The PDK used here is ASAP7 with modified .lib files: the timing, capacitance and power values were changed, while the .lef, .gds and wire RC files are unchanged. All results below are for the modified .lib, and differ from what the original PDK gives.

===== src/rtl/fpu_pkg.sv =====
// Types and constants shared by the FPU front end.
package fpu_pkg;

  localparam logic [31:0] NOP_INST = 32'h00000013;

  typedef struct packed {
    logic [31:0] inst;
    logic [31:0] intval;
  } fpu_entry_t;

endpackage


===== src/rtl/fpu_issue_fifo.sv =====
// Generic pointer-based FIFO with a synchronous flush. Pointers carry one extra
// wrap bit so full and empty are distinguishable without a separate counter.
module fpu_issue_fifo #(
  parameter int DEPTH = 4,
  parameter int WIDTH = 64,
  localparam int AW = $clog2(DEPTH)
) (
  input  logic             clk,
  input  logic             rstn,
  input  logic             flush,
  input  logic             push,
  input  logic [WIDTH-1:0] wr_data,
  input  logic             pop,
  output logic [WIDTH-1:0] rd_data,
  output logic             full,
  output logic             empty,
  output logic [AW:0]      count
);

  localparam logic [AW:0] PTR_ONE = (AW+1)'(1);

  logic [WIDTH-1:0] mem [DEPTH];
  logic [AW:0]      wr_ptr;
  logic [AW:0]      rd_ptr;

  always_ff @(posedge clk or negedge rstn) begin
    if (!rstn) begin
      wr_ptr <= '0;
      rd_ptr <= '0;
    end else if (flush) begin
      wr_ptr <= '0;
      rd_ptr <= '0;
    end else begin
      if (push) wr_ptr <= wr_ptr + PTR_ONE;
      if (pop)  rd_ptr <= rd_ptr + PTR_ONE;
    end
  end

  // NOTE: storage has no reset; empty masks stale contents, and leaving the
  // array out of the reset lets it map onto plain flops or RAM.
  always_ff @(posedge clk) begin
    if (push && !flush) mem[wr_ptr[AW-1:0]] <= wr_data;
  end

  assign rd_data = mem[rd_ptr[AW-1:0]];
  assign empty   = (wr_ptr == rd_ptr);
  assign full    = (wr_ptr[AW] != rd_ptr[AW]) && (wr_ptr[AW-1:0] == rd_ptr[AW-1:0]);
  assign count   = wr_ptr - rd_ptr;

endmodule


===== src/rtl/fpu_issue_queue.sv =====
// Issue queue in front of the FPU: buffers {inst, intval}, presents the head,
// stalls on hazard, and returns the integer operand one cycle after issue.
module fpu_issue_queue #(
  parameter int          DEPTH    = 4,
  parameter logic [31:0] NOP_INST = fpu_pkg::NOP_INST
) (
  input  logic                     clk,
  input  logic                     rstn,
  input  logic                     flush,
  input  logic                     in_valid,
  output logic                     in_ready,
  input  logic [31:0]              in_inst,
  input  logic [31:0]              in_intval,
  output logic [31:0]              fpu_inst,
  output logic                     fpu_is_legl,
  input  logic                     fpu_hazard,
  output logic [31:0]              fpu_intval,
  output logic [$clog2(DEPTH):0]   count
);

  import fpu_pkg::*;

  fpu_entry_t wr_entry;
  fpu_entry_t head;
  logic       push;
  logic       pop;
  logic       full;
  logic       empty;

  assign in_ready = ~full & ~flush;
  assign push     = in_valid & in_ready;
  assign wr_entry = '{inst: in_inst, intval: in_intval};

  fpu_issue_fifo #(
    .DEPTH (DEPTH),
    .WIDTH ($bits(fpu_entry_t))
  ) u_fifo (
    .clk     (clk),
    .rstn    (rstn),
    .flush   (flush),
    .push    (push),
    .wr_data (wr_entry),
    .pop     (pop),
    .rd_data (head),
    .full    (full),
    .empty   (empty),
    .count   (count)
  );

  // fpu_inst is built from registered state only, so the hazard path that
  // closes through the FPU and back into fpu_is_legl cannot form a loop.
  assign fpu_inst    = empty ? NOP_INST : head.inst;
  assign fpu_is_legl = ~empty & ~fpu_hazard & ~flush;
  assign pop         = fpu_is_legl;

  always_ff @(posedge clk or negedge rstn) begin
    if (!rstn)            fpu_intval <= '0;
    else if (fpu_is_legl) fpu_intval <= head.intval;
  end

endmodule


===== config.mk =====
export PLATFORM = asap7
export DESIGN_NAME = fpu_issue_queue
export DESIGN_NICKNAME = d
export VERILOG_FILES = /design/src/rtl/fpu_pkg.sv /design/src/rtl/fpu_issue_fifo.sv /design/src/rtl/fpu_issue_queue.sv
export SDC_FILE = /design/constraint.sdc
export NUM_CORES = 1
export LEC_CHECK = 0
export BUFFER_PORTS_ARGS = -buffer_cell BUFx4_ASAP7_75t_R
export CAP_MARGIN = 30
export CORE_ASPECT_RATIO = 1.75
export CORE_MARGIN = 0.5
export CORE_UTILIZATION = 51
export CORNER = WC
export DETAILED_ROUTE_END_ITERATION = 12
export PLACE_DENSITY_LB_ADDON = 0.15
export SYNTH_ARGS = -nofsm -noshare
export SYNTH_HDL_FRONTEND = slang
export SYNTH_SLANG_ARGS = --single-unit
export WC_NLDM_LIB_FILES = /design/modified/asap7sc7p5t_AO_RVT_SS_nldm_211120.lib /design/modified/asap7sc7p5t_INVBUF_RVT_SS_nldm_220122.lib /design/modified/asap7sc7p5t_OA_RVT_SS_nldm_211120.lib /design/modified/asap7sc7p5t_SIMPLE_RVT_SS_nldm_211120.lib /design/modified/asap7sc7p5t_SEQ_RVT_SS_nldm_220123.lib

===== constraint.sdc =====
# times in ps, capacitances in fF
create_clock -name clk -period 730 [get_ports clk]
set_input_delay 73 -clock clk [delete_from_list [all_inputs] [get_ports clk]]
set_output_delay 73 -clock clk [all_outputs]
set_load 2 [all_outputs]

===== asap7_excerpts/config.mk =====
# From asap7/config.mk (excerpt)
# The design's config.mk overrides what is set with ?=.
export DONT_USE_CELLS          = *x1p*_ASAP7* *xp*_ASAP7*
export DONT_USE_CELLS          += SDF* ICG*
export PLACE_DENSITY ?= 0.60
export MIN_ROUTING_LAYER       ?= M2
export MIN_CLK_ROUTING_LAYER   ?= M4
export MAX_ROUTING_LAYER       ?= M7

===== asap7_excerpts/tech.lef =====
# From asap7/lef/asap7_tech_1x_201209.lef (excerpt)
LAYER M2
  TYPE ROUTING ;
  DIRECTION HORIZONTAL ;
  WIDTH 0.018 ;
  PITCH 0.045 0.036 ;
END M2
LAYER M3
  TYPE ROUTING ;
  DIRECTION VERTICAL ;
  PITCH 0.036 ;
  WIDTH 0.018 ;
END M3
LAYER M4
  TYPE ROUTING ;
  DIRECTION HORIZONTAL ;
  PITCH 0.048 ;
  WIDTH 0.024 ;
END M4
LAYER M5
  TYPE ROUTING ;
  DIRECTION VERTICAL ;
  PITCH 0.048 ;
  WIDTH 0.024 ;
END M5
LAYER M6
  TYPE ROUTING ;
  DIRECTION HORIZONTAL ;
  PITCH 0.064 ;
  WIDTH 0.032 ;
END M6
LAYER M7
  TYPE ROUTING ;
  DIRECTION VERTICAL ;
  PITCH 0.064 ;
  WIDTH 0.032 ;
  TYPE ROUTING ;
  DIRECTION VERTICAL ;
END M7
# From asap7/lef/asap7sc7p5t_28_R_1x_220121a.lef (excerpt)
SITE asap7sc7p5t
  CLASS CORE ;
  SIZE 0.054 BY 0.270 ;
END asap7sc7p5t

===== asap7_excerpts/setRC.tcl =====
# From asap7/setRC.tcl (excerpt)
# kohm/um and fF/um, for estimates until the routed wires are extracted.
set_layer_rc -layer M2 -resistance 4.62311E-02 -capacitance 1.84542E-01
set_layer_rc -layer M3 -resistance 3.63251E-02 -capacitance 1.53955E-01
set_layer_rc -layer M4 -resistance 2.03083E-02 -capacitance 1.89434E-01
set_layer_rc -layer M5 -resistance 1.93005E-02 -capacitance 1.71593E-01
set_layer_rc -layer M6 -resistance 1.18619E-02 -capacitance 1.76146E-01
set_layer_rc -layer M7 -resistance 1.25311E-02 -capacitance 1.47030E-01
set_wire_rc -signal -resistance 3.23151E-02 -capacitance 1.73323E-01
set_wire_rc -clock -resistance 5.13971E-02 -capacitance 1.44549E-01

===== asap7_excerpts/modified/cells.lib =====
/* Modified .lib (not the original ASAP7 values) */
/* An excerpt, not the whole library; the values are the modified ones that the flow read. Cells:
   for some kinds of gate, the type with the most instances after synthesis of the first run. Some
   cells of the worst setup path after layout of the first run are included. Some of that path's
   arcs have their delay table, with only the index points near the path's slews and loads. Where
   several tables fit an arc's edges, the slowest sets its delay; tables that set no delay on this
   path are left out. Further tables are examples, with their first few index points only. Units and
   nominal conditions, the same in each file, are given once. Everything else is left out. */
/* /design/modified/asap7sc7p5t_AO_RVT_SS_nldm_211120.lib (modified) */
library (asap7sc7p5t_AO_RVT_SS_nldm_211120) {
  delay_model : table_lookup;
  capacitive_load_unit (1,ff);
  leakage_power_unit : "1pW";
  time_unit : "1ps";
  voltage_unit : "1V";
  input_threshold_pct_fall : 50;
  input_threshold_pct_rise : 50;
  nom_voltage : 0.63;
  output_threshold_pct_fall : 50;
  output_threshold_pct_rise : 50;
  slew_lower_threshold_pct_fall : 10;
  slew_lower_threshold_pct_rise : 10;
  slew_upper_threshold_pct_fall : 90;
  slew_upper_threshold_pct_rise : 90;
  lu_table_template (delay_template_7x7_x1) {
    variable_1 : input_net_transition;
    variable_2 : total_output_net_capacitance;
  }
  cell (AO31x2_ASAP7_75t_R) {
    area : 0.23328;
    leakage_power () {
      value : 4881.25;
    }
    pin (Y) {
      direction : output;
      function : "(A1 * A2 * A3) + (B)";
      timing () {
        related_pin : "A1";
        timing_sense : positive_unate;
        timing_type : combinational;
        cell_rise (delay_template_7x7_x1) {
          index_1 ("5, 10");
          index_2 ("1.44, 2.88");
          values ( \
            "33.1363, 39.5603", \
            "34.5865, 41.0063" \
          );
        }
      }
    }
    pin (A1) {
      direction : input;
      capacitance : 1.0351;
      rise_capacitance : 1.02639;
      fall_capacitance : 1.0351;
    }
    pin (A2) {
      direction : input;
      capacitance : 0.961733;
      rise_capacitance : 0.961733;
      fall_capacitance : 0.959365;
    }
    pin (A3) {
      direction : input;
      capacitance : 0.952311;
      rise_capacitance : 0.952311;
      fall_capacitance : 0.94764;
    }
    pin (B) {
      direction : input;
      capacitance : 0.867812;
      rise_capacitance : 0.867812;
      fall_capacitance : 0.867388;
    }
  }
}
/* /design/modified/asap7sc7p5t_INVBUF_RVT_SS_nldm_220122.lib (modified) */
library (asap7sc7p5t_INVBUF_RVT_SS_nldm_211120) {
  lu_table_template (delay_template_7x7_x1) {
    variable_1 : input_net_transition;
    variable_2 : total_output_net_capacitance;
  }
  cell (BUFx2_ASAP7_75t_R) {
    area : 0.0729;
    leakage_power () {
      value : 2508.25;
    }
    pin (Y) {
      direction : output;
      function : "A";
    }
    pin (A) {
      direction : input;
      capacitance : 0.34442;
      rise_capacitance : 0.34442;
      fall_capacitance : 0.344335;
    }
  }
  cell (BUFx6f_ASAP7_75t_R) {
    area : 0.1458;
    pin (Y) {
      direction : output;
      function : "A";
      timing () {
        related_pin : "A";
        timing_sense : positive_unate;
        timing_type : combinational;
        cell_fall (delay_template_7x7_x1) {
          index_1 ("40, 80");
          index_2 ("46.08, 92.16");
          values ( \
            "70.0295, 105.616", \
            "80.4455, 116.019" \
          );
        }
      }
    }
    pin (A) {
      direction : input;
      capacitance : 0.761083;
      rise_capacitance : 0.761083;
      fall_capacitance : 0.760254;
    }
  }
  cell (INVx1_ASAP7_75t_R) {
    area : 0.04374;
    leakage_power () {
      value : 1463.82;
    }
    pin (Y) {
      direction : output;
      function : "!A";
    }
    pin (A) {
      direction : input;
      capacitance : 0.54404;
      rise_capacitance : 0.54404;
      fall_capacitance : 0.543425;
    }
  }
  cell (INVx3_ASAP7_75t_R) {
    area : 0.0729;
    pin (Y) {
      direction : output;
      function : "!A";
      timing () {
        related_pin : "A";
        timing_sense : negative_unate;
        timing_type : combinational;
        cell_rise (delay_template_7x7_x1) {
          index_1 ("80, 160, 320");
          index_2 ("11.52, 23.04, 46.08");
          values ( \
            "55.85, 80.7092, 128.13", \
            "75.7507, 108.647, 157.239", \
            "101.867, 147.693, 214.216" \
          );
        }
      }
    }
    pin (A) {
      direction : input;
      capacitance : 1.54364;
      rise_capacitance : 1.54364;
      fall_capacitance : 1.54141;
    }
  }
}
/* /design/modified/asap7sc7p5t_OA_RVT_SS_nldm_211120.lib (modified) */
library (asap7sc7p5t_OA_RVT_SS_nldm_211120) {
  lu_table_template (delay_template_7x7_x1) {
    variable_1 : input_net_transition;
    variable_2 : total_output_net_capacitance;
  }
  power_lut_template (power_template_7x7_x1) {
    variable_1 : input_transition_time;
    variable_2 : total_output_net_capacitance;
  }
  cell (OA211x2_ASAP7_75t_R) {
    area : 0.11664;
    pin (Y) {
      direction : output;
      function : "(A1 * B * C) + (A2 * B * C)";
      timing () {
        related_pin : "B";
        timing_sense : positive_unate;
        timing_type : combinational;
        when : "(A1 * A2 * C)";
        cell_fall (delay_template_7x7_x1) {
          index_1 ("10, 20, 40, 80");
          index_2 ("1.44, 2.88, 5.76");
          values ( \
            "39.1456, 43.6278, 50.671", \
            "41.4515, 45.9318, 52.9641", \
            "46.509, 50.9864, 58.0526", \
            "57.454, 61.813, 68.8422" \
          );
        }
      }
    }
    pin (A1) {
      direction : input;
      capacitance : 0.330338;
      rise_capacitance : 0.328539;
      fall_capacitance : 0.330338;
    }
    pin (A2) {
      direction : input;
      capacitance : 0.351424;
      rise_capacitance : 0.351424;
      fall_capacitance : 0.351096;
    }
    pin (B) {
      direction : input;
      capacitance : 0.266408;
      rise_capacitance : 0.266408;
      fall_capacitance : 0.262753;
    }
    pin (C) {
      direction : input;
      capacitance : 0.273864;
      rise_capacitance : 0.273864;
      fall_capacitance : 0.268836;
    }
  }
  cell (OAI22x1_ASAP7_75t_R) {
    area : 0.1458;
    leakage_power () {
      value : 4866.44;
    }
    pin (Y) {
      direction : output;
      function : "(!A1 * !A2) + (!B1 * !B2)";
      internal_power () {
        related_pin : "B2";
        when : "(!A1 * A2 * !B1)";
        rise_power (power_template_7x7_x1) {
          index_1 ("5, 10, 20");
          index_2 ("0.72, 1.44, 2.88");
          values ( \
            "0.204512, 0.20516, 0.205737", \
            "0.202018, 0.202349, 0.203755", \
            "0.199933, 0.199226, 0.201568" \
          );
        }
      }
    }
    pin (A1) {
      direction : input;
      capacitance : 0.720052;
      rise_capacitance : 0.714304;
      fall_capacitance : 0.720052;
    }
    pin (A2) {
      direction : input;
      capacitance : 0.821097;
      rise_capacitance : 0.821097;
      fall_capacitance : 0.819629;
    }
    pin (B1) {
      direction : input;
      capacitance : 0.657127;
      rise_capacitance : 0.657127;
      fall_capacitance : 0.655296;
    }
    pin (B2) {
      direction : input;
      capacitance : 0.758083;
      rise_capacitance : 0.758083;
      fall_capacitance : 0.750024;
    }
  }
}
/* /design/modified/asap7sc7p5t_SIMPLE_RVT_SS_nldm_211120.lib (modified) */
library (asap7sc7p5t_SIMPLE_RVT_SS_nldm_211120) {
  lu_table_template (delay_template_7x7_x1) {
    variable_1 : input_net_transition;
    variable_2 : total_output_net_capacitance;
  }
  power_lut_template (power_template_7x7_x1) {
    variable_1 : input_transition_time;
    variable_2 : total_output_net_capacitance;
  }
  cell (AND3x1_ASAP7_75t_R) {
    area : 0.08748;
    leakage_power () {
      value : 1990.3;
    }
    pin (Y) {
      direction : output;
      function : "(A * B * C)";
      timing () {
        related_pin : "A";
        timing_sense : positive_unate;
        timing_type : combinational;
        cell_rise (delay_template_7x7_x1) {
          index_1 ("5, 10");
          index_2 ("0.72, 1.44, 2.88");
          values ( \
            "25.8904, 30.6002, 38.7711", \
            "26.8677, 31.5498, 39.744" \
          );
        }
      }
    }
    pin (A) {
      direction : input;
      capacitance : 0.438934;
      rise_capacitance : 0.437637;
      fall_capacitance : 0.438934;
    }
    pin (B) {
      direction : input;
      capacitance : 0.408906;
      rise_capacitance : 0.408906;
      fall_capacitance : 0.401587;
    }
    pin (C) {
      direction : input;
      capacitance : 0.408274;
      rise_capacitance : 0.408274;
      fall_capacitance : 0.399541;
    }
  }
  cell (FAx1_ASAP7_75t_R) {
    area : 0.20412;
    leakage_power () {
      value : 4885.92;
    }
    pin (CON) {
      direction : output;
      function : "(!A * !B) + (!A * !CI) + (!B * !CI)";
      timing () {
        related_pin : "A";
        timing_sense : negative_unate;
        timing_type : combinational;
        cell_rise (delay_template_7x7_x1) {
          index_1 ("5, 10");
          index_2 ("0.72, 1.44");
          values ( \
            "22.6388, 29.8812", \
            "23.9612, 31.2257" \
          );
        }
      }
    }
    pin (SN) {
      direction : output;
      function : "(A * B * !CI) + (A * !B * CI) + (!A * B * CI) + (!A * !B * !CI)";
    }
    pin (A) {
      direction : input;
      capacitance : 1.41239;
      rise_capacitance : 1.41239;
      fall_capacitance : 1.40962;
    }
    pin (B) {
      direction : input;
      capacitance : 1.54541;
      rise_capacitance : 1.54455;
      fall_capacitance : 1.54541;
    }
    pin (CI) {
      direction : input;
      capacitance : 1.17272;
      rise_capacitance : 1.16886;
      fall_capacitance : 1.17272;
    }
  }
  cell (NAND2x1_ASAP7_75t_R) {
    area : 0.08748;
    leakage_power () {
      value : 2182.59;
    }
    pin (Y) {
      direction : output;
      function : "(!A) + (!B)";
      timing () {
        related_pin : "A";
        timing_sense : negative_unate;
        timing_type : combinational;
        cell_fall (delay_template_7x7_x1) {
          index_1 ("160, 320");
          index_2 ("0.72, 1.44");
          values ( \
            "21.0747, 26.7454", \
            "24.5855, 32.851" \
          );
        }
      }
      internal_power () {
        related_pin : "B";
        rise_power (power_template_7x7_x1) {
          index_1 ("5, 10");
          index_2 ("0.72, 1.44, 2.88");
          values ( \
            "0.170317, 0.175645, 0.17952", \
            "0.163323, 0.169993, 0.174613" \
          );
        }
      }
    }
    pin (A) {
      direction : input;
      capacitance : 0.656678;
      rise_capacitance : 0.656678;
      fall_capacitance : 0.633618;
    }
    pin (B) {
      direction : input;
      capacitance : 0.656355;
      rise_capacitance : 0.65629;
      fall_capacitance : 0.656355;
    }
  }
  cell (NOR2x1_ASAP7_75t_R) {
    area : 0.08748;
    leakage_power () {
      value : 2894.41;
    }
    pin (Y) {
      direction : output;
      function : "(!A * !B)";
      timing () {
        related_pin : "A";
        timing_sense : negative_unate;
        timing_type : combinational;
        cell_rise (delay_template_7x7_x1) {
          index_1 ("5, 10");
          index_2 ("0.72, 1.44");
          values ( \
            "17.0125, 22.6857", \
            "19.0037, 24.7189" \
          );
        }
      }
    }
    pin (A) {
      direction : input;
      capacitance : 0.930803;
      rise_capacitance : 0.903961;
      fall_capacitance : 0.930803;
    }
    pin (B) {
      direction : input;
      capacitance : 0.946097;
      rise_capacitance : 0.946097;
      fall_capacitance : 0.944392;
    }
  }
  cell (OR3x1_ASAP7_75t_R) {
    area : 0.08748;
    leakage_power () {
      value : 3280.75;
    }
    pin (Y) {
      direction : output;
      function : "(A) + (B) + (C)";
      timing () {
        related_pin : "C";
        timing_sense : positive_unate;
        timing_type : combinational;
        cell_fall (delay_template_7x7_x1) {
          index_1 ("10, 20");
          index_2 ("0.72, 1.44");
          values ( \
            "36.7551, 41.3445", \
            "38.4205, 43.003" \
          );
        }
      }
    }
    pin (A) {
      direction : input;
      capacitance : 0.483278;
      rise_capacitance : 0.483278;
      fall_capacitance : 0.482626;
    }
    pin (B) {
      direction : input;
      capacitance : 0.449595;
      rise_capacitance : 0.443792;
      fall_capacitance : 0.449595;
    }
    pin (C) {
      direction : input;
      capacitance : 0.450053;
      rise_capacitance : 0.442191;
      fall_capacitance : 0.450053;
    }
  }
  cell (TIEHIx1_ASAP7_75t_R) {
    area : 0.04374;
    leakage_power () {
      value : 2.20061;
    }
    pin (H) {
      direction : output;
      function : "1";
    }
  }
  cell (XNOR2x2_ASAP7_75t_R) {
    area : 0.16038;
    leakage_power () {
      value : 6428.72;
    }
    pin (Y) {
      direction : output;
      function : "(A * B) + (!A * !B)";
      timing () {
        related_pin : "A";
        timing_sense : positive_unate;
        timing_type : combinational;
        when : "B";
        cell_rise (delay_template_7x7_x1) {
          index_1 ("5, 10, 20");
          index_2 ("1.44, 2.88");
          values ( \
            "38.6711, 45.8078", \
            "40.276, 47.4152", \
            "43.439, 50.5652" \
          );
        }
      }
    }
    pin (A) {
      direction : input;
      capacitance : 0.893169;
      rise_capacitance : 0.892363;
      fall_capacitance : 0.893169;
    }
    pin (B) {
      direction : input;
      capacitance : 0.850203;
      rise_capacitance : 0.850203;
      fall_capacitance : 0.765912;
    }
  }
}
/* /design/modified/asap7sc7p5t_SEQ_RVT_SS_nldm_220123.lib (modified) */
library (asap7sc7p5t_SEQ_RVT_SS_nldm_220123) {
  lu_table_template (delay_template_7x7) {
    variable_1 : input_net_transition;
    variable_2 : total_output_net_capacitance;
  }
  power_lut_template (passive_power_template_7x1) {
    variable_1 : input_transition_time;
  }
  cell (DFFASRHQNx1_ASAP7_75t_R) {
    area : 0.37908;
    pin (QN) {
      direction : output;
      function : "IQN";
      timing () {
        related_pin : "CLK";
        timing_sense : non_unate;
        timing_type : rising_edge;
        cell_fall (delay_template_7x7) {
          index_1 ("10, 20");
          index_2 ("1.44, 2.88, 5.76");
          values ( \
            "72.3258, 83.5425, 99.7659", \
            "75.2315, 86.4521, 102.683" \
          );
        }
      }
    }
    pin (CLK) {
      direction : input;
      capacitance : 0.312467;
      rise_capacitance : 0.312467;
      fall_capacitance : 0.312045;
    }
    pin (D) {
      direction : input;
      capacitance : 0.380024;
      rise_capacitance : 0.380024;
      fall_capacitance : 0.375619;
    }
    pin (RESETN) {
      direction : input;
      capacitance : 0.506898;
      rise_capacitance : 0.506898;
      fall_capacitance : 0.504768;
    }
    pin (SETN) {
      direction : input;
      capacitance : 0.739015;
      rise_capacitance : 0.739015;
      fall_capacitance : 0.738648;
    }
    ff (IQN,IQNN) {
      clear : "!SETN";
      clocked_on : "CLK";
      next_state : "!D";
      preset : "!RESETN";
    }
  }
  cell (DFFHQNx1_ASAP7_75t_R) {
    area : 0.2916;
    leakage_power () {
      value : 7650.22;
    }
    pin (QN) {
      direction : output;
      function : "IQN";
    }
    pin (CLK) {
      direction : input;
      capacitance : 0.321579;
      rise_capacitance : 0.321528;
      fall_capacitance : 0.321579;
      internal_power () {
        when : "(!D * !QN)";
        fall_power (passive_power_template_7x1) {
          index_1 ("5, 10");
          values ( \
            "0.455815, 0.453691" \
          );
        }
      }
    }
    pin (D) {
      direction : input;
      capacitance : 0.377803;
      rise_capacitance : 0.377803;
      fall_capacitance : 0.373433;
    }
    ff (IQN,IQNN) {
      clocked_on : "CLK";
      next_state : "!D";
    }
  }
}

Results with the modified .lib:
== Word-level counts from Yosys, hierarchy flattened ==
Memories as Yosys holds them, arrays and structs flattened.
Index checks and enable logic that the tools add are counted.

* Register bits after elaboration: 38
* Memory bits (writable): 256
* Input bits: 69
* Output and inout bits: 69
* Logic and storage cells: 30
* Memories: 1

{| class="wikitable"
|+ Memories
! memory !! depth !! width !! rd ports !! clocked after memory_dff !! write ports !! RTL line !! text
|-
| u_fifo.mem || 4 || 64 || 1 || 0 || 1 || fpu_issue_fifo.sv:22 || <nowiki>logic [WIDTH-1:0] mem [DEPTH];</nowiki>
|}

* $add $sub $neg: 3
* Equality and inequality tests: 3
* Multiplexer cells: 7
* Bitwise gates (word level): 8
* Reduce and logical (&&, ||, !) cells: 5

{| class="wikitable"
|+ Operator list
! operator !! number
|-
| $mux 32 || 1
|-
| $mux 3 || 4
|-
| $add 3x1->3 const B || 2
|-
| $and 1x1->1 || 4
|-
| $not 1->1 || 4
|-
| $reduce_bool 2->1 || 2
|-
| $eq 3x3->1 || 1
|-
| $sub 3x3->3 || 1
|-
| $eq 2x2->1 || 1
|-
| $logic_and 1x1->1 || 2
|-
| $mux 1 || 2
|-
| $logic_not 1->1 || 1
|-
| $ne 1x1->1 || 1
|}

== Logic depth before layout (Yosys ltp) ==
Gate-level depths: netlist of the first run.

* Depth in word-level cells: 8
* Gate-level depth with buffers: 8
* Depth with buffers taken out: 4

== Modules after synthesis ==
Synthesis of the first run repeated with hierarchy kept, for this count alone.

* Cell total of the unflattened synthesis: 1862
* Area, all modules: 232.886 µm²

{| class="wikitable"
|+ Modules (own cells, without submodules)
! module !! times used !! cells each !! area each (µm²) !! sequential area each (µm²)
|-
| fpu_issue_fifo || 1 || 1644 || 201.860 || 76.924
|-
| fpu_issue_queue || 1 || 218 || 31.026 || 12.131
|}

== Worst setup path before layout of the first run ==
OpenSTA, ideal clock, no wires.

* Path type: reg2out
* From: register u_fifo.rd_ptr[1]
* To: output port fpu_inst[27]
* Arrival: 326.8 ps
* Slack: 330.2 ps
* Stages on the path, launching flop included: 8
* Buffers on the path: 5
* Path through: DFFASRHQNx1 -> BUFx3 -> BUFx2 -> BUFx2 -> BUFx2 -> OA211x2 -> OA21x2 -> BUFx2

* Cells in the longest elaborated chain, start to end: 2

{| class="wikitable"
|+ RTL lines
! item !! RTL line !! text
|-
| start, declared || fpu_issue_fifo.sv:24 || <nowiki>logic [AW:0] rd_ptr;</nowiki>
|-
| start signal, assigned || fpu_issue_fifo.sv:35 || <nowiki>if (pop) rd_ptr <= rd_ptr + PTR_ONE;</nowiki>
|-
| $mem_v2 4x64 or $eq 3x3->1 (tied branches) || -- ||
|-
| $mux 32 * || fpu_issue_queue.sv:52 || <nowiki>assign fpu_inst = empty ? NOP_INST : head.inst;</nowiki>
|-
| end, declared || fpu_issue_queue.sv:14 || <nowiki>output logic [31:0] fpu_inst,</nowiki>
|}

Every way passes the cells marked *; elsewhere a longest branch is shown, timed or not.

== Worst setup path after layout of the first run ==
* From: register u_fifo.rd_ptr[1]
* To: output port fpu_inst[4]

Same word-level chain as after synthesis.

== Use of the excerpt's cells after synthesis of the first run ==
{| class="wikitable"
|+ Cells by type
! cell type !! number !! area of all instances (µm²)
|-
| NAND2x1 || 323 || 28.256
|-
| DFFHQNx1 || 256 || 74.650
|-
| INVx1 || 198 || 8.661
|-
| OAI22x1 || 192 || 27.994
|-
| BUFx2 || 148 || 10.789
|-
| OA211x2 || 128 || 14.930
|-
| OR3x1 || 102 || 8.923
|-
| BUFx6f || 62 || 9.040
|-
| DFFASRHQNx1 || 38 || 14.405
|-
| AND3x1 || 7 || 0.612
|-
| NOR2x1 || 4 || 0.350
|-
| XNOR2x2 || 3 || 0.481
|-
| AO31x2 || 2 || 0.467
|-
| FAx1 || 1 || 0.204
|-
| INVx3 || 1 || 0.073
|-
| TIEHIx1 || 1 || 0.044
|-
| types not in the excerpt (15) || 202 || 21.783
|-
| total || 1668 || 221.660
|}

== Cell delays on the worst setup path of the routed design of the first run ==
Extracted parasitics: loads include the wires, and delays are computed at the effective capacitance, not at the whole load.

* Path type: reg2out
* Clock arrival at the launching flip-flop: 105.0 ps

{| class="wikitable"
|+ Arc by arc
! cell type !! timing arc !! edges !! wire delay to the input (ps) !! slew at the input (ps) !! fanout !! load (fF) !! cell delay (ps)
|-
| DFFASRHQNx1 || CLK->QN || rise->fall || 0.0 || 17.7 || 2 || 2.26 || 80.9
|-
| BUFx6f || A->Y || fall->fall || 0.1 || 42.9 || 94 || 60.75 || 51.6
|-
| INVx3 || A->Y || fall->rise || 47.8 || 185.4 || 65 || 43.99 || 153.2
|-
| NAND2x1 || A->Y || rise->fall || 13.4 || 254.6 || 1 || 0.34 || 19.4
|-
| OA211x2 || B->Y || fall->fall || 0.0 || 27.0 || 1 || 0.57 || 40.5
|-
| OR3x1 || C->Y || fall->fall || 0.0 || 16.8 || 1 || 0.87 || 38.8
|-
| BUFx4 || A->Y || fall->fall || 0.1 || 16.8 || 1 || 2.14 || 40.1
|}

* Arrival: 591.3 ps
* Data required time: 657.0 ps
* Slack: 65.7 ps

Results with the modified .lib:
==> results of run 1 <==
worst max-delay path, cell delays in order, from the launching register on:
cell         delay (ps)
DFFASRHQNx1          81
BUFx6f               52
INVx3               153
NAND2x1              19
OA211x2              41
OR3x1                39
BUFx4                40
repair_timing:
item                      CTS  global route
setup buffers               0             0
hold endpoints to repair   40             0
hold buffers                2             0
stage by stage:
stage	hold WS, ps	util	area (sq um)
4_1_cts	3.774	0.5300	227.1
2_1_floorplan	50.68	-	223.3
6_report	5.956	0.5300	227.1
3_3_place_gp	54.19	0.5131	219.9
5_1_grt	0.1772	0.5300	227.1
3_5_place_dp	54.77	0.5131	219.9
power groups by stage:
| stage | Clock (W) | Combinational (W) | Sequential, W |
|---|---|---|---|
| 2_1_floorplan | 0 | 0.000341 | 0.000677 |
| 3_5_place_dp | 0 | 0.000342 | 0.000686 |
| 5_1_grt | 0.000259 | 0.000365 | 0.000682 |
| 6_report | 0.000246 | 0.000342 | 0.000675 |
| 3_3_place_gp | 0 | 0.000339 | 0.000683 |
| 4_1_cts | 0.000249 | 0.000344 | 0.000675 |
logic make-up after synthesis:
kind of cell	count (synthesis)	share of synthesized area
other	1	0.0001973
AND/OR/NAND/NOR	446	0.1775
adder cells (fa/ha/maj)	1	0.0009209
AO/OA/AOI/OAI	453	0.2564
buffers and inverters	467	0.1587
flip-flops	294	0.4018
XOR/XNOR	6	0.004473
worst max-delay path by stage:
stage	startpoint	cells after the start	end	slack [ps]
after global routing	u_fifo.rd_ptr[1]	6	fpu_inst[4]	62
final	u_fifo.rd_ptr[1]	6	fpu_inst[4]	66
after floorplan	u_fifo.rd_ptr[1]	7	fpu_inst[27]	330
after global placement	u_fifo.rd_ptr[1]	6	fpu_inst[0]	218
after detailed placement	u_fifo.rd_ptr[1]	6	fpu_inst[4]	217
after CTS	u_fifo.rd_ptr[1]	6	fpu_inst[4]	104
cell type report:
class / count / area (sq um) / share of cell area
multi-input cells: 906 / 97.38 / 0.4287
flip-flops and latches: 294 / 89.05 / 0.3921
repair buffers: 160 / 17.19 / 0.07568
inverters: 200 / 8.835 / 0.03890
clock buffers: 25 / 6.313 / 0.02780
well taps: 202 / 5.890 / 0.02593
tie cells: 38 / 1.662 / 0.007318
clock inverters: 8 / 0.8019 / 0.003531
registers in the layout, indices dropped and copies added (netlist names):
name	count
u_fifo.mem	256
fpu_intval	32
u_fifo.rd_ptr	3
u_fifo.wr_ptr	3
placed cells by master (no fill, tap or decap), drive strengths merged:
| master | Yosys | routed |
|---|---|---|
| OA21 | 126 | 126 |
| XNOR2 | 5 | 5 |
| AND2 | 4 | 4 |
| NAND2 | 323 | 323 |
| AO21 | 2 | 2 |
| INV | 200 | 207 |
| OAI22 | 192 | 192 |
| AO31 | 2 | 2 |
| OA211 | 128 | 128 |
| FA | 1 | 1 |
| TIEHI | 1 | 38 |
| CKINVDC | 0 | 1 |
| XOR2 | 1 | 1 |
| NAND3 | 2 | 2 |
| DFFHQN | 256 | 256 |
| AOI211 | 1 | 1 |
| NOR2 | 5 | 5 |
| OAI21 | 2 | 2 |
| AND3 | 8 | 8 |
| DFFASRHQN | 38 | 38 |
| BUF | 267 | 185 |
| OR2 | 1 | 1 |
| OR4 | 1 | 1 |
| OR3 | 102 | 102 |
Yosys cell counts, types with 2 or more instances:
master       count  share of area
NAND2x1        323           0.13
DFFHQNx1       256           0.34
INVx1          198          0.039
OAI22x1        192           0.13
BUFx2          148          0.049
OA211x2        128          0.067
OA21x2         126          0.058
OR3x1          102          0.040
BUFx6f          62          0.041
BUFx3           48          0.019
DFFASRHQNx1     38          0.065
BUFx12f          9          0.011
AND3x1           7         0.0028
AND2x2           4         0.0016
NOR2x1           4         0.0016
XNOR2x2          3         0.0022
AO21x1           2        0.00079
AO31x2           2         0.0021
NAND3x1          2         0.0014
OAI21x1          2         0.0011
XNOR2x1          2         0.0016
per-layer routing:
layer | vias up | GRT usage | share of wire
M4 | 78 | 0.02071 | 0.075
M3 | 609 | 0.2357 | 0.52
M6 | 0 | 0 | 0
M1 | 5294 | - | -
M5 | 0 | 0.01867 | 0.019
M2 | 7799 | 0.2468 | 0.38
M7 | - | 0 | 0
==> results.ini, run 1 <==
[status]
outcome = complete, no violations

[yosys]
ys_async_sr_fraction = 0.1293
synth-seq-cells = 294
syn_avg_cell_area_sq_um = 0.1329
ys.flop_type = DFFHQNx1
syn-instance-count = 1668
synth_cell_types = 31
synth.yosys.seq_area_share = 0.4018
ys.warnings.count = 1
syn_area_sq_um = 221.7

[min_path]
hp-class = in2reg
worstHoldStart = in_inst[2]
min_path_cells = 3
hold_end = u_fifo.mem[0][34]

[sta]
period_share = 0.9100
fin_crit_ps = 664.3
setup_tns_ps = 0
tightest_slew_ps = 259.5
skew_ps = 7.029
rsz0062_at_grt = false
worst_slack_ps = 65.70
hold_viol = 0
maxSlewHeadroom = 0.1890
max_freq_mhz = 1505
setup_viol = 0
report.final.slew_viol_count = 0

[finish]
diodes = 0
drive_gt1_frac = 0.2845
stdcell_count = 1833
syn_to_final_growth_pct = 2.466
nFillCells = 2250
nNetsFinal = 1689

[placed_design]
io_buffers = 137
dp.final_hpwl_mm = 2.582
placed_cells = 1798
dp_worst_setup_slack_ps = 217.2
routabilityCongestion = 0.5325

[pwr]
power_density_mw_per_mm2 = 5560
comb_power_share = 0.271
seqPwrFrac = 0.534
power_frac_clock = 0.195
vdd_drop_max_uv = 2580
intPower_w = 0.0009317
total_power_w = 0.001263
p_leak_nw = 5136
p_sw_frac = 0.2581
p_switching_w = 0.0003259

[floorplanning]
start_util = 0.5173
rows = 101
dieWidth_microns = 16.76
top_level_ports = 138
fp.dieH_microns = 28.58
die-area_sq_um = 478.9
coreArea_sq_um = 428.5

[detailed_routing]
vias = 13780
drt-m2-wl_mm = 1.664
routed_wl_mm = 4.362
wl_m3_mm = 2.286
drc = 0
avgRoutedWirePerCell_microns = 2.380
wl_m4_microns = 326
antenna_left = 0
viasPerCell = 7.518
firstDrtPassIters = 4
drtIter0Drc = 248

[clock_tree]
clk_latency_ps = 106
cts_buffers = 19
cts_tree = done
ctsRootBufferMaster = BUFx8
postCtsResizedCells = 0
cts_sinks = 294
path_clk_slew_ps = 20
cts_buffer_depth = 3
cts.htree.levels = 1

[grt]
grt_util_all_layers = 0.1079
grt_pass1_wl_mm = 6.690
grt_pass1_vias = 12710
grt_max_degree = 103
overflow = 0

[setup_path]
cp_data_required_time_ps = 657
rrSetupSlack_ps = 224
cp-start-kind = flip-flop
crit_arrival_ps = 591
crit_type = reg2out
end_kind = output port
crit_fanout = 94
timing.rr.start = u_fifo.rd_ptr[0]
r2r_cells = 6
timing.rr.end = u_fifo.mem[0][8]

[job]
drv_cap = 0

Note: power is estimated with default switching activity, not from simulation.
==> inputs of run 2 (changes only) <==
CORE_ASPECT_RATIO = not set   (was 1.75)
Results with the modified .lib:
==> run 2 against run 1 <==
Against the previous run: maximum frequency grew 0.73%; combinational power grew 2%; core utilization grew 1.5 points; sequential share of layout area shrank 1.4 points; via count grew 6.0%; routed wire length grew 4.1%; total power grew 5.1%; clock power grew 24%; non-clock buffer count grew 90; global-route usage grew 0.59 points; worst hold slack gained 6.1 ps; clock skew grew 0.82 ps; critical endpoint is now fpu_inst[0]; largest cell class unchanged; highest routed layer unchanged.
==> results.ini, run 2 (synthesis gave the netlist of run 1 again) <==
[sta]
max_freq_mhz = 1516
maxSlewHeadroom = 0.1411
period_share = 0.9034
setup_tns_ps = 0
report.final.slew_viol_count = 0
setup_viol = 0
hold_viol = 0
skew_ps = 7.849
tightest_slew_ps = 274.9
fin_crit_ps = 659.5
rsz0062_at_grt = false

[setup_path]
cp-startpoint = u_fifo.rd_ptr[1]
crit_buf_inv = 3
critPathSlowestCell = INVx3
crit_type = reg2out
cp-start-kind = flip-flop
r2r_cells = 6
timing.rr.start = u_fifo.rd_ptr[0]
end_kind = output port
path_depth = 6
cpLargestDelayFamily = buffers and inverters
crit_fanout = 90
crit_arrival_ps = 586
worstPathCellList = BUFx6f > INVx3 > NAND2x1 > OA211x2 > OR3x1 > BUFx4
cp_data_required_time_ps = 657
critical-path-max-stage-delay_ps = 115

[detailed_routing]
drtIter0Drc = 269
vias = 14600
viasPerCell = 7.613
drc = 0
antenna_left = 0
firstDrtPassIters = 4
avgRoutedWirePerCell_microns = 2.369
routed_wl_mm = 4.543

[clock_tree]
cts_tree = done
ctsRootBufferMaster = BUFx4
cts_buffers = 45
clk_latency_ps = 128
cts.htree.levels = 2
postCtsResizedCells = 0
path_clk_slew_ps = 18
cts_buffer_depth = 3
cts_sinks = 294

[grt]
grt_pass1_vias = 13300
grt_util_all_layers = 0.1138
grt_pass1_wl_mm = 7.028
overflow = 0
grt_max_degree = 107

[floorplanning]
coreArea_sq_um = 432.2
fp.dieH_microns = 21.85
die-area_sq_um = 477.3
start_util = 0.5128
rows = 77
top_level_ports = 138
dieWidth_microns = 21.85

[status]
outcome = complete, no violations

[finish]
final_common_cell = NAND2x1
largest_reg_flops = 256
final_cell_mix = 323 x NAND2x1, 256 x DFFHQNx1, 196 x INVx1, 192 x OAI22x1, 144 x BUFx4
diodes = 0
nNetsFinal = 1805
syn_to_final_growth_pct = 6.236
drive_gt1_frac = 0.3384

[pwr]
comb_power_share = 0.263
intPower_w = 0.0009909
seqPwrFrac = 0.508
power_frac_clock = 0.229
vdd_drop_max_uv = 2039
power_density_mw_per_mm2 = 5638
total_power_w = 0.001328
p_sw_frac = 0.2497
p_leak_nw = 5298
p_switching_w = 0.0003316

[min_path]
worstHoldStart = in_inst[28]
min_path_cells = 4
hp-class = in2reg

[job]
drv_cap = 0

[placed_design]
dp.final_hpwl_mm = 2.576
routabilityCongestion = 0.5367
io_buffers = 137

[run 2: cell types whose count changed in the layout (fill, tap and decap cells not counted), sizes merged]
cell,change
CKINVDC,-1
BUF,+140
INV,-6
[run 2: per-stage QoR]
| step | area [sq um] | instances | util | hold slack (ps) | worst slack, ps |
|---|---|---|---|---|---|
| after global placement | 218.5 | 1750 | 0.5054 | 54.16 | 216.7 |
| final | 235.5 | 1918 | 0.5448 | 12.07 | 70.52 |
| after global routing | 235.5 | 1918 | 0.5448 | 0.02805 | 35.08 |
| after floorplan | 223.3 | 1705 | - | 50.68 | 330.2 |
| after detailed placement | 218.5 | 1750 | 0.5054 | 54.61 | 209.6 |
| after CTS | 233.8 | 1895 | 0.5409 | 1.672 | 70.09 |
[run 2: worst paths after layout]
check | endpoint | slack, ps
worst max-delay path | fpu_inst[0] | 71
worst min-delay path | u_fifo.mem[2][60] | 12
worst max register to register | u_fifo.mem[1][18] | 225
worst min register to register | u_fifo.mem[0][17] | 55
max in group asynchronous | u_fifo.rd_ptr[0] | 642
min in group asynchronous | fpu_intval[17] | 45
[run 2: cell type report]
| class | count | area [sq um] |
|---|---|---|
| Clock inverter | 1 | 0.05832 |
| Timing Repair Buffer | 250 | 23.75 |
| Fill cell | 2331 | 196.7 |
| Tap cell | 154 | 4.491 |
| Multi-Input combinational cell | 906 | 97.38 |
| Clock buffer | 75 | 10.25 |
| Sequential cell | 294 | 89.05 |
| Inverter | 200 | 8.835 |
| Tie cell | 38 | 1.662 |
[run 2: worst reg2reg max path, delay by kind of cell, from the launching register on]
family	cells	stage delay [ps]
AND/OR/NAND/NOR	2	187
buffers and inverters	2	112
flip-flops	1	75
XOR/XNOR	1	73
AO/OA/AOI/OAI	1	49
[run 2: power groups by stage]
| stage | Combinational [W] | Sequential (W) | Clock, W |
|---|---|---|---|
| floorplan | 0.000341 | 0.000677 | 0 |
| global placement | 0.000341 | 0.000684 | 0 |
| detailed placement | 0.000343 | 0.000686 | 0 |
| CTS | 0.000350 | 0.000675 | 0.000306 |
| global route | 0.000373 | 0.000683 | 0.000321 |
| finish | 0.000349 | 0.000675 | 0.000304 |
[run 2: timing repair]
item,CTS,global route
hold endpoints to repair,235,41
setup buffers,0,0
hold buffers,69,23
[run 2: metal layers]
layer  part of all wire  GRT usage  up-vias  routed length (microns)
M7                    0          0        -                        0
M6                    0          0        0                        0
M5                0.026    0.02483        0                      119
M4                0.081    0.02674      139                      366
M3                 0.48     0.2225      732                     2166
M2                 0.42     0.2832     8187                     1891
M1                    -          -     5544                        -
==> inputs of run 3 (changes only) <==
ABC_CLOCK_PERIOD_IN_PS = 730   (was not set)
CORE_ASPECT_RATIO = 1.1   (was not set)
Results with the modified .lib:
==> run 3 against run 2 <==
Against the previous run: clock power down 11%; global-route usage down 0.65 points; non-clock buffer count fell by 62; die area about the same; largest power group unchanged.
==> results.ini, run 3 (synthesis gave the netlist of run 1 again) <==
[clock_tree]
cts.htree.levels = 1
cts_sinks = 294
clk_latency_ps = 111
path_clk_slew_ps = 18
cts_buffer_depth = 3
ctsRootBufferMaster = BUFx8
postCtsResizedCells = 0
postCtsHoldBufs = 9
cts_buffers = 21
cts_setup_buffers = 0
cts_tree = done

[floorplanning]
start_util = 0.5178
coreArea_sq_um = 428.1
top_level_ports = 138
fp.dieH_microns = 22.87
dieWidth_microns = 20.88
rows = 80
die-area_sq_um = 477.4

[placed_design]
routabilityCongestion = 0.5345
io_buffers = 137
dpl_cell_area_sq_um = 218.8
dp.final_hpwl_mm = 2.552
placed_cells = 1757

[detailed_routing]
viasPerCell = 7.728
firstDrtPassIters = 4
drtIter0Drc = 261
avgRoutedWirePerCell_microns = 2.357
drc = 0
routed_wl_mm = 4.300
antenna_left = 0
vias = 14100

[sta]
rsz0062_at_grt = false
setup_tns_ps = 0
skew_ps = 10.12
maxSlewHeadroom = 0.2078
hold_viol = 0
setup_viol = 0
max_freq_mhz = 1551
period_share = 0.8831
tightest_slew_ps = 253.5
report.final.slew_viol_count = 0
fin_crit_ps = 644.6

[finish]
syn_to_final_growth_pct = 3.210
final_cell_mix = 323 x NAND2x1, 256 x DFFHQNx1, 198 x INVx1, 192 x OAI22x1, 137 x BUFx4
final_common_cell = NAND2x1
drive_gt1_frac = 0.2975
largest_reg_flops = 256
stdcell_count = 1824
nNetsFinal = 1719
nFillCells = 2202
fin_area_sq_um = 228.8
diodes = 0

[pwr]
total_power_w = 0.001288
p_leak_nw = 5205
vdd_drop_max_uv = 2085
power_density_mw_per_mm2 = 5632

[min_path]
hold_end = u_fifo.mem[2][16]
hp-class = in2reg
min_path_cells = 3
worstHoldStart = in_intval[16]

[setup_path]
critical-path-max-stage-delay_ps = 119
crit_arrival_ps = 572
critPathSlowestCell = INVx3
crit_buf_inv = 3
crit_fanout = 96
timing.rr.start = u_fifo.wr_ptr[0]
end_kind = output port
cp_data_required_time_ps = 657
timing.rr.end = u_fifo.mem[1][24]
cpLargestDelayFamily = buffers and inverters
r2r_cells = 5
rrSetupSlack_ps = 186
worstPathCellList = BUFx6f > INVx3 > NAND2x1 > OA211x2 > OR3x1 > BUFx4
cp-start-kind = flip-flop
crit_type = reg2out

[grt]
grt_util_all_layers = 0.1073
grt_max_degree = 101
grt_pass1_wl_mm = 6.690
overflow = 0
grt_pass1_vias = 12740

[job]
drv_cap = 0

[status]
outcome = complete, no violations

==> run 3: cell count changes in the layout (fill, tap and decap cells not counted), sizes merged <==
cell	delta
BUF	-108
INV	+8
==> run 3: how the worst max path moves through the flow <==
| stage | from | to | cells after the start |
|---|---|---|---|
| 6_report | u_fifo.rd_ptr[1] | fpu_inst[1] | 6 |
| 5_1_grt | u_fifo.rd_ptr[1] | fpu_inst[1] | 5 |
| 4_1_cts | u_fifo.rd_ptr[1] | fpu_inst[1] | 6 |
| 3_5_place_dp | u_fifo.wr_ptr[0] | u_fifo.wr_ptr[1] | 5 |
| 3_3_place_gp | u_fifo.wr_ptr[0] | u_fifo.wr_ptr[1] | 5 |
| 2_1_floorplan | u_fifo.rd_ptr[1] | fpu_inst[27] | 7 |
==> run 3: layer usage <==
| metal | vias to the layer above | global-route usage | share of wire | wire length (microns) |
|---|---|---|---|---|
| M1 | 5357 | - | - | - |
| M2 | 7989 | 0.2528 | 0.39 | 1689 |
| M3 | 644 | 0.2283 | 0.51 | 2197 |
| M4 | 106 | 0.02250 | 0.077 | 332 |
| M5 | 0 | 0.01703 | 0.019 | 80 |
| M6 | 0 | 0 | 0 | 0 |
| M7 | - | 0 | 0 | 0 |
==> run 3: worst min-delay path, stage by stage <==
cell	delay [ps]
BUFx4	36
NAND2x1	14
OAI22x1	9
==> run 3: power by group <==
| group | switching [W] | internal [W] | total, W |
|---|---|---|---|
| registers | 0.0000660 | 0.000607 | 0.000675 |
| clock network | 0.000108 | 0.000162 | 0.000270 |
| logic | 0.000155 | 0.000186 | 0.000343 |
| total | 0.000329 | 0.000954 | 0.00129 |
==> run 3: per-stage QoR <==
step | utilization | hold slack [ps] | worst slack, ps
3_5_place_dp | 0.5111 | 54.35 | 192.2
5_1_grt | 0.5344 | 0.02619 | 61.02
4_1_cts | 0.5310 | 0.2983 | 90.26
3_3_place_gp | 0.5111 | 53.98 | 198.3
2_1_floorplan | - | 50.68 | 330.2
6_report | 0.5344 | 4.050 | 85.36
==> run 3: cell type report <==
class | instances | area, sq um | share of cell area
Tap cell | 160 | 4.666 | 0.02039
Sequential cell | 294 | 89.05 | 0.3893
Tie cell | 38 | 1.662 | 0.007265
Clock buffer | 29 | 7.275 | 0.03180
Inverter | 200 | 8.835 | 0.03862
Timing Repair Buffer | 188 | 19.30 | 0.08438
Clock inverter | 9 | 0.5978 | 0.002613
Multi-Input combinational cell | 906 | 97.38 | 0.4257
